`src/rtl/wordlit_resume_engine.sv`:
```
// Resumable state-word engine: each accepted step combines the state with LIT and/or in_data; 1-cycle latency.
// Registered valid/ready output; in_ready drops while a result is stalled, halted, or restarting.
module wordlit_resume_engine #(
    parameter int                 IN_W      = 8,
    parameter int                 OUT_W     = 16,
    parameter int                 STATE_W   = 8,
    parameter logic [OUT_W-1:0]   LIT       = 16'h0001,
    parameter logic [STATE_W-1:0] INIT      = 8'hFE,
    parameter int                 MAX_STEPS = 0,
    parameter int                 CNT_W     = 16
) (
    input  logic             clk,
    input  logic             rst,
    input  logic             in_valid,
    output logic             in_ready,
    input  logic [IN_W-1:0]  in_data,
    input  logic [1:0]       mode,
    input  logic             restart,
    output logic             out_valid,
    input  logic             out_ready,
    output logic [OUT_W-1:0] out_data,
    output logic             running,
    output logic [CNT_W-1:0] step_count
);

    logic [STATE_W-1:0] st;
    logic [OUT_W-1:0]   ext;
    logic [OUT_W-1:0]   din;
    logic [OUT_W-1:0]   result;
    logic [CNT_W-1:0]   cnt_next;
    logic               step;
    logic               hit_limit;

    assign in_ready = running && !restart && (!out_valid || out_ready);
    assign step     = in_valid && in_ready;

    always_comb begin
        ext              = '0;
        ext[STATE_W-1:0] = st;
        din              = '0;
        din[IN_W-1:0]    = in_data;
    end

    always_comb begin
        result = '0;
        case (mode)
            2'b00:   result = ext ^ LIT;
            2'b01:   result = ext + LIT;
            2'b10:   result = ext ^ din;
            default: result = (ext + din) ^ LIT;
        endcase
    end

    // Counter saturates; it only halts the engine when a nonzero limit is configured.
    assign cnt_next  = (step_count == {CNT_W{1'b1}}) ? step_count : step_count + 1'b1;
    assign hit_limit = (MAX_STEPS != 0) && (cnt_next == CNT_W'(MAX_STEPS));

    always_ff @(posedge clk or posedge rst) begin
        if (rst) begin
            st         <= INIT;
            out_valid  <= 1'b0;
            out_data   <= '0;
            running    <= 1'b1;
            step_count <= '0;
        end else if (restart) begin
            st         <= INIT;
            out_valid  <= 1'b0;
            running    <= 1'b1;
            step_count <= '0;
        end else if (step) begin
            st         <= result[STATE_W-1:0];
            out_data   <= result;
            out_valid  <= 1'b1;
            step_count <= cnt_next;
            if (hit_limit) begin
                running <= 1'b0;
            end
        end else if (out_valid && out_ready) begin
            out_valid <= 1'b0;
        end
    end

endmodule
```
`config.mk`:
```
export PLATFORM = ihp-sg13g2
export DESIGN_NAME = wordlit_resume_engine
export DESIGN_NICKNAME = d
export VERILOG_FILES = /design/src/rtl/wordlit_resume_engine.sv
export SDC_FILE = /design/constraint.sdc
export NUM_CORES = 1
export LEC_CHECK = 0
export BUFFER_PORTS_ARGS = -buffer_cell sg13g2_buf_1
export CAP_MARGIN = 25
export CORE_MARGIN = 22
export CORE_UTILIZATION = 45
export CTS_CLUSTER_DIAMETER = 60
export CTS_CLUSTER_SIZE = 6
export DETAILED_ROUTE_END_ITERATION = 8
export PLACE_DENSITY = 0.69
export SKIP_LAST_GASP = 1
export SYNTH_ARGS = -nofsm -noshare
export SYNTH_HDL_FRONTEND = slang
export SYNTH_SLANG_ARGS = --single-unit
export TNS_END_PERCENT = 20
```
`constraint.sdc`:
```
create_clock -name clk -period 1.1 [get_ports clk]
set_input_delay 0 -clock clk [delete_from_list [all_inputs] [get_ports clk]]
set_output_delay 0 -clock clk [all_outputs]
set_load 0.01 [all_outputs]
```
# Word level (Yosys, flattened, before mapping)

Cells that the tools add are included.

Word-level logic and storage cells: 38
Register bits after elaboration: 42
Output and inout bits: 35
Input bits: 15

Muxes and demuxes: 10
Bitwise gates (word level): 4
Add/sub/neg operators: 3
Equality and inequality tests: 4
Reduce and logical (&&, ||, !) cells: 12

Operator list:

| cell                                                 | count |
|---|---|
| two-way mux 16 bit                                   | 3 |
| case mux 9 bit (3 select lines)                      | 1 |
| adder 16 x 1 -> 16 bit (second input constant)       | 1 |
| equality test 16 bit (second input constant)         | 1 |
| two-way mux 8 bit                                    | 2 |
| adder 8 x 1 -> 9 bit (second input constant)         | 1 |
| adder 8 x 8 -> 9 bit                                 | 1 |
| XOR 8 bit                                            | 1 |
| logical AND 1 bit                                    | 4 |
| two-way mux 1 bit                                    | 4 |
| AND reduction 2 bit                                  | 2 |
| inverter 1 bit                                       | 3 |
| nonzero test 3 bit                                   | 1 |
| equality test 2 x 1 -> 1 bit (second input constant) | 1 |
| equality test 2 bit (second input constant)          | 1 |
| logical NOT 1 bit                                    | 2 |
| logical NOT 2 bit                                    | 1 |
| != test 2 bit (second input constant)                | 1 |
| nonzero test 2 bit                                   | 1 |
| logical OR 1 bit                                     | 1 |

# Longest topological paths before layout

Gate-level depths: netlist of run 1.

Word-level depth: 6
Gate-level depth with buffers: 8
Depth with buffers taken out: 6

# Worst setup path after synthesis of run 1

Ideal clock, no wire load.

Kind: reg2reg
From: register step_count[2]
To: register step_count[13]
Arrival: 1091 ps
Setup slack: -113 ps
Data required time: 978 ps
Cell stages (with the launch flop): 7
Cell sequence: dfrbpq_1 > and4_1 > nand4_1 > nor4_2 > nand2_2 > xor2_1 > nor2_1

Word-level cells in the longest chain between the ends: 4
Elaborated cells on any way between the ends: 7
Those cells by class: add/sub: 1; eq/ne: 2; mux: 3; reduce/logical: 1

Ends and longest elaborated chain:

| what                     | line | source |
|---|---|---|
| start: declaration       | 23   | `output logic [CNT_W-1:0] step_count` |
| start signal: assignment | 74   | `step_count <= cnt_next;` |
| adder 16 x 1 -> 16 bit   | 55   | `assign cnt_next = (step_count == {CNT_W{1'b1}}) ? step_count : step_count + 1'b1;` |
| two-way mux 16 bit       | 55   |  |
| two-way mux 16 bit       | 70   | `end else if (step) begin` |
| two-way mux 16 bit       | 65   | `end else if (restart) begin` |

Several ways; a longest one is shown, not always the timed one. The select of a mux whose other input is x is not followed.
A chain may end at the register's enable or synchronous reset.

# Worst setup path in the final report of run 1

From: register st[1]
To: register out_data[4]

Word-level cells in the longest chain between the ends: 2
Elaborated cells on any way between the ends: 3
Those cells by class: add/sub: 2; mux: 1

Ends and longest elaborated chain:

| what                                                         | line   | source |
|---|---|---|
| start: declaration                                           | 26     | `logic [STATE_W-1:0] st;` |
| start signal: assignment                                     | 71     | `st <= result[STATE_W-1:0];` |
| adder 8 x 8 -> 9 bit or adder 8 x 1 -> 9 bit (tied branches) | 50, 48 |  |
| case mux 9 bit (3 select lines) *                            | 46     | `case (mode)` |
| end signal: assignment                                       | 72     | `out_data <= result;` |
| end: declaration                                             | 21     | `output logic [OUT_W-1:0] out_data,` |

Every way passes the cells marked *; elsewhere a longest branch is shown, timed or not.

==> metrics.txt, run 1 <==
status finished, violations left; violated checks negative setup slack; post-layout min period 1.20 ns; critical path's top delay family simple AND/OR/NAND/NOR gates; kind of critical path reg -> reg; Die ar. 20500 sq um; FF-to-FF Start st[1]$_DFFE_PP1P_; power consumption 3.09 mW; worst hold start restart; remaining global-route overflow 0; FF+latch count, synth 34; Syn Inst Count 314; max cap viols 0; Synth cell types 36; # Taps 0; CTS tree built; total number of vias 2597; final instance area 5590 sq um; Routed WL 9.92 mm; Max Slew Vio Count 0; Final Setup Violations 18; FF-to-FF End out_data[4]$_DFFE_PP0P_; number of H-tree levels 3; actual slew at the worst max-slew pin 0.213 ns; CP Buf/Inv Count 1; routed vias/inst 5.76; area delta synth->final 26.3%; share of the synthesized area in the top cell type 37.7%; internal power 2.39 mW; final hold vios 0; Startpoint Class flop; clk slew on worst S/H paths 0.05 ns; Syn Area/Cell 14.1 sq um; Die Wd 143 microns; initial antenna violation count 0; Clock Latency Late Sink 0.23 ns; Worst Path Max Fanout 4; pre-CTS WS -0.0914 ns; CTS Root Cell buf_4; Max stage delay on crit path 0.20 ns; DRT iter0 DRCs 199; Final Wtd Congestion 0.502; post-synthesis sequential area ratio 37.7%; number of global-route vias before repair 2597; Worst VDD drop 15.9 mV; Worst Reg2Reg Path Length in Cells 7; Ys Warns 1; Netlist Area Pre-Place 4420 sq um; diode count 0; HPWL after DPL 7.84 mm; clock share of power 20.3%; end point of the worst hold path step_count[15]$_DFFE_PP0P_; Cell Chain, Critical Path nand2b_1, a221oi_1, buf_2, or3_1, nand3_1, xnor2_1, o21ai_1; Core Rows 26; pin count of the biggest net entering global routing 9; most frequent cell after synthesis dfrbpq_1; hold path cells 3; Cell Area, Placed 5200 sq um; first-pass GRT wire length 15.4 mm; Detail Route Antenna Nets 0; Setup WS post-layout -0.0952 ns; Avg WL per Cell 22.0 microns; TritonRoute pass-1 iters 4; final design utilization 57.5%; Sw Share 22.6%; max-fanout violation count 0; Flop pwr share 59.6%; clk buf depth 2; CP max-delay cell dfrbpq_2; most frequent cells after synthesis dfrbpq_1, nor2_1, a21oi_1; NumNets Final 461; setup repair after global routing missed its margin yes; port bufs 41; I/O pins 50; Die H 143 microns; layout cell share with drive strength beyond 1 12.2%; core area 9720 sq um; Pwr per Cell Area 552 nW/um^2; Area contributors post-synth dfrbpq_1, a21oi_1, nor2_1; fmax 837 MHz; crit end category flop; Synth area leader dfrbpq_1; Worst Path Arrival 1.29 ns; Residual DRC 0; Clock Skew 0.0141 ns; Rel. slew slack 91.5%; leakage 279 nW; clk sink count 34; global-route usage over all layers 6.69%; Synth Flop Type dfrbpq_1; Worst EP required 1.19 ns; initial core utilization 45.5%; flop2flop setup slack -0.1 ns; share of the clock period used by the worst path 109%; worst min path class in -> reg; Net Switching 0.696 mW; Logic pwr share 20.0%; clock buffer count from CTS 9; hold slack 0.0649 ns
area by class of cell:
class,instances,area (sq um)
inverter,18,98.0
tie,8,58.1
fill,572,4130
clock inverter,6,32.7
multi-input combinational,237,2520
sequential,34,1680
timing repair buffer,138,1060
clock buffer,10,138
worst reg2reg max path, stage by stage, from the launching register on:
cell and delay (ns):
dfrbpq_2 0.20, nand2b_1 0.08, a221oi_1 0.16, buf_2 0.14, or3_1 0.09, nand3_1 0.15
xnor2_1 0.16, o21ai_1 0.09
per-stage QoR:
| stage | setup TNS (ns) | std cells |
|---|---|---|
| 3_5_place_dp | -0.698 | 425 |
| 3_3_place_gp | -0.371 | 425 |
| 6_report | -0.838 | 451 |
| 2_1_floorplan | -0.115 | 320 |
| 4_1_cts | -0.614 | 449 |
| 5_1_grt | -3.04 | 451 |
cell families after synthesis:
group / count (synthesis) / synth area share [%]
simple gates: 154 / 32.4
compound gates: 58 / 13.7
buf+inv: 41 / 7.35
flops: 34 / 37.7
xor+xnor: 21 / 6.89
mux: 4 / 1.64
other cells: 2 / 0.328
sequential cells by signal, indices dropped and copies added (netlist names):
name        count
out_valid       1
step_count     16
out_data        9
st              8
cell usage in the layout (no fill, tap or decap), drive strengths merged, types with 11 or more instances in the layout:
cell and count:
nor4 13, nand3 11, nor2 29, nand2 25, nor2b 20, nor3 16
dfrbpq 34, o21ai 14, a21oi 25, xnor2 11, inv 24, buf 147
routing by layer:
layer   global-route usage [%]  wire (microns)  part of all wire [%]
Metal3                    10.5            4340                    44
Metal5                       0               0                     0
Metal2                    17.1            5260                    53
Metal4                       0             323                   3.3
power by group through the flow:
stage / sequential, mW / combinational, mW / clock [mW]
after floorplan: 1.86 / 0.353 / 0
after global placement: 1.85 / 0.554 / 0
after detailed placement: 1.86 / 0.563 / 0
after CTS: 1.84 / 0.608 / 0.646
after global routing: 1.85 / 0.681 / 0.689
final: 1.84 / 0.618 / 0.628
how the worst max path moves through the flow:
stage,depth (start not counted),startpoint,to,slack (ns)
final,7,st[1]$_DFFE_PP1P_,out_data[4]$_DFFE_PP0P_,-0.1
after global routing,7,step_count[1]$_DFFE_PP0P_,step_count[4]$_DFFE_PP0P_,-0.14
after CTS,7,step_count[1]$_DFFE_PP0P_,step_count[14]$_DFFE_PP0P_,-0.05
after detailed placement,6,st[1]$_DFFE_PP1P_,st[5]$_DFFE_PP1P_,-0.09
after global placement,6,st[1]$_DFFE_PP1P_,st[5]$_DFFE_PP1P_,-0.10
after floorplan,8,st[0]$_DFFE_PP0P_,st[5]$_DFFE_PP1P_,-0.03
what timing repair did:
action	CTS	global route
hold endpoints to repair	1	0
hold buffers	1	0
pin swaps	15	10
endpoints found under the setup margin	24	31
resized for setup	20	6
setup buffers	7	2
gates cloned	0	0
(Power assumes the default switching activity.)
==> inputs of run 2 (changes only) <==
--- a/config.mk
+++ b/config.mk
@@ -8,11 +8,11 @@
 export BUFFER_PORTS_ARGS = -buffer_cell sg13g2_buf_1
 export CAP_MARGIN = 25
 export CORE_MARGIN = 22
-export CORE_UTILIZATION = 45
+export CORE_UTILIZATION = 29
 export CTS_CLUSTER_DIAMETER = 60
 export CTS_CLUSTER_SIZE = 6
 export DETAILED_ROUTE_END_ITERATION = 8
-export PLACE_DENSITY = 0.69
+export PLACE_DENSITY = 0.48
 export SKIP_LAST_GASP = 1
 export SYNTH_ARGS = -nofsm -noshare
 export SYNTH_HDL_FRONTEND = slang
==> metrics.txt, run 2 (synthesis results as in run 1) <==
status finished, violations left; violated checks negative setup slack; top flop regs step_count: 16 flops, out_data: 9 flops, st: 8 flops; Flop pwr share 59.4%; CTS Hold Bufs 0; TritonRoute pass-1 iters 4; max cap viols 0; global-route usage over all layers 5.25%; Pwr per Cell Area 555 nW/um^2; routed wl Metal4 171 microns; fmax 842 MHz; first-pass GRT wire length 16.8 mm; Detail Route Antenna Nets 0; largest reg by FF count step_count; Core Rows 32; NumNets Final 465; CP Buf/Inv Count 1; wire length on Metal2 5.62 mm; final design utilization 37.4%; Max stage delay on crit path 0.23 ns; Clock Skew 0.00486 ns; CP max-delay cell or4_1; Cell Chain, Critical Path buf_2, or4_1, or4_1, nand2_1, nor4_1, o21ai_1, nand3_1; HPWL after DPL 8.70 mm; clock share of power 20.7%; Routed WL 10.8 mm; setup repair after global routing missed its margin yes; wire length on Metal3 4.96 mm; initial antenna violation count 0; critical path's most frequent cell or4_1; routed vias/inst 5.65; hold path cells 4; Startpoint Class flop; Worst Path Max Fanout 5; hold slack 0.0394 ns; Avg WL per Cell 23.7 microns; internal power 2.37 mW; Sw Share 23.3%; actual slew at the worst max-slew pin 0.267 ns; crit end category flop; core area 14900 sq um; area delta synth->final 26.1%; CTS tree built; Die Wd 167 microns; layout cell share with drive strength beyond 1 12.1%; critical path's top delay family simple AND/OR/NAND/NOR gates; Logic pwr share 19.9%; total number of vias 2567; clk buf depth 2; Worst VDD drop 7.03 mV; post-layout min period 1.19 ns; Net Switching 0.719 mW; Worst Path Arrival 1.29 ns; diode count 0; I/O pins 50; remaining global-route overflow 0; pin count of the biggest net entering global routing 9; most common cell after layout, fill and taps aside buf_1; final hold vios 0; Clock Latency Late Sink 0.23 ns; clk sink count 34; clock buffer count from CTS 9; leakage 587 nW; max FFs per register 16; initial core utilization 29.6%; Rel. slew slack 89.4%; number of H-tree levels 3; # Taps 0; Final Wtd Congestion 0.514; port bufs 41; DRT iter0 DRCs 89; Max Slew Vio Count 0; kind of critical path reg -> reg; number of global-route vias before repair 2656; WP depth 7; Worst EP required 1.21 ns; worst min path class in -> reg; share of the clock period used by the worst path 108%; CTS Root Cell buf_4; most frequent cells in the layout buf_1, nor2_1, dfrbpq_1; Die H 167 microns; Worst Reg2Reg Path Length in Cells 7; clk slew on worst S/H paths 0.04 ns; max-fanout violation count 0; Setup WS post-layout -0.0881 ns; Final Setup Violations 18; Residual DRC 0; Die ar. 28000 sq um
run 2: metal layers:
layer	GRT usage (%)	vias to the layer above	part of all wire, %
Metal1	-	1380	-
Metal2	12.9	1146	52
Metal3	8.59	39	46
Metal4	0	2	1.6
Metal5	0	-	0.065
run 2: path summary, 6_finish.rpt:
check                                        start                         end  slack, ns
hold reg to reg            out_data[0]$_DFFE_PP0P_     out_data[0]$_DFFE_PP0P_       0.29
min in group asynchronous                      rst  step_count[12]$_DFFE_PP0P_       0.10
setup reg to reg                 st[2]$_DFFE_PP1P_           st[7]$_DFFE_PP1P_      -0.09
max in group asynchronous                      rst     out_data[0]$_DFFE_PP0P_       0.67
hold / removal                            in_valid       out_valid$_DFFE_PP0P_       0.04
setup / recovery                 st[2]$_DFFE_PP1P_           st[7]$_DFFE_PP1P_      -0.09
run 2: final cells by class:
cell class	count	area, sq um
Tie cell	8	58.1
Timing Repair Buffer	142	1080
Clock buffer	9	131
Clock inverter	6	32.7
Sequential cell	34	1680
Fill cell	1054	9350
Inverter	18	103
Multi-Input combinational cell	237	2490
run 2: power by group through the flow:
| stage | Combinational (mW) | Sequential [mW] | Clock [mW] |
|---|---|---|---|
| 2_1_floorplan | 0.353 | 1.86 | 0 |
| 3_3_place_gp | 0.582 | 1.86 | 0 |
| 3_5_place_dp | 0.585 | 1.86 | 0 |
| 4_1_cts | 0.594 | 1.84 | 0.664 |
| 5_1_grt | 0.686 | 1.85 | 0.725 |
| 6_report | 0.614 | 1.84 | 0.641 |
run 2: worst min-delay path, delay by kind of cell:
family | cells | cell delay, ns
buffers and inverters | 3 | 0.18
AO/OA/AOI/OAI | 1 | 0.05
run 2: what timing repair did:
action / CTS / global route
endpoints found under the setup margin: 20 / 30
setup buffers: 0 / 4
hold endpoints to repair: 0 / 0
pin swaps: 2 / 10
resized for setup: 10 / 11
run 2: through the flow:
| stage | setup TNS, ns | power (mW) | area [sq um] | setup slack [ns] | cells |
|---|---|---|---|---|---|
| detailed placement | -1.11 | 2.44 | 5280 | -0.145 | 435 |
| finish | -0.778 | 3.09 | 5580 | -0.0881 | 454 |
| global route | -2.76 | 3.26 | 5580 | -0.164 | 454 |
| CTS | -0.782 | 3.10 | 5480 | -0.0730 | 450 |
| global placement | -0.972 | 2.44 | 5280 | -0.111 | 435 |
| floorplan | -0.115 | 2.22 | 4470 | -0.0342 | 320 |
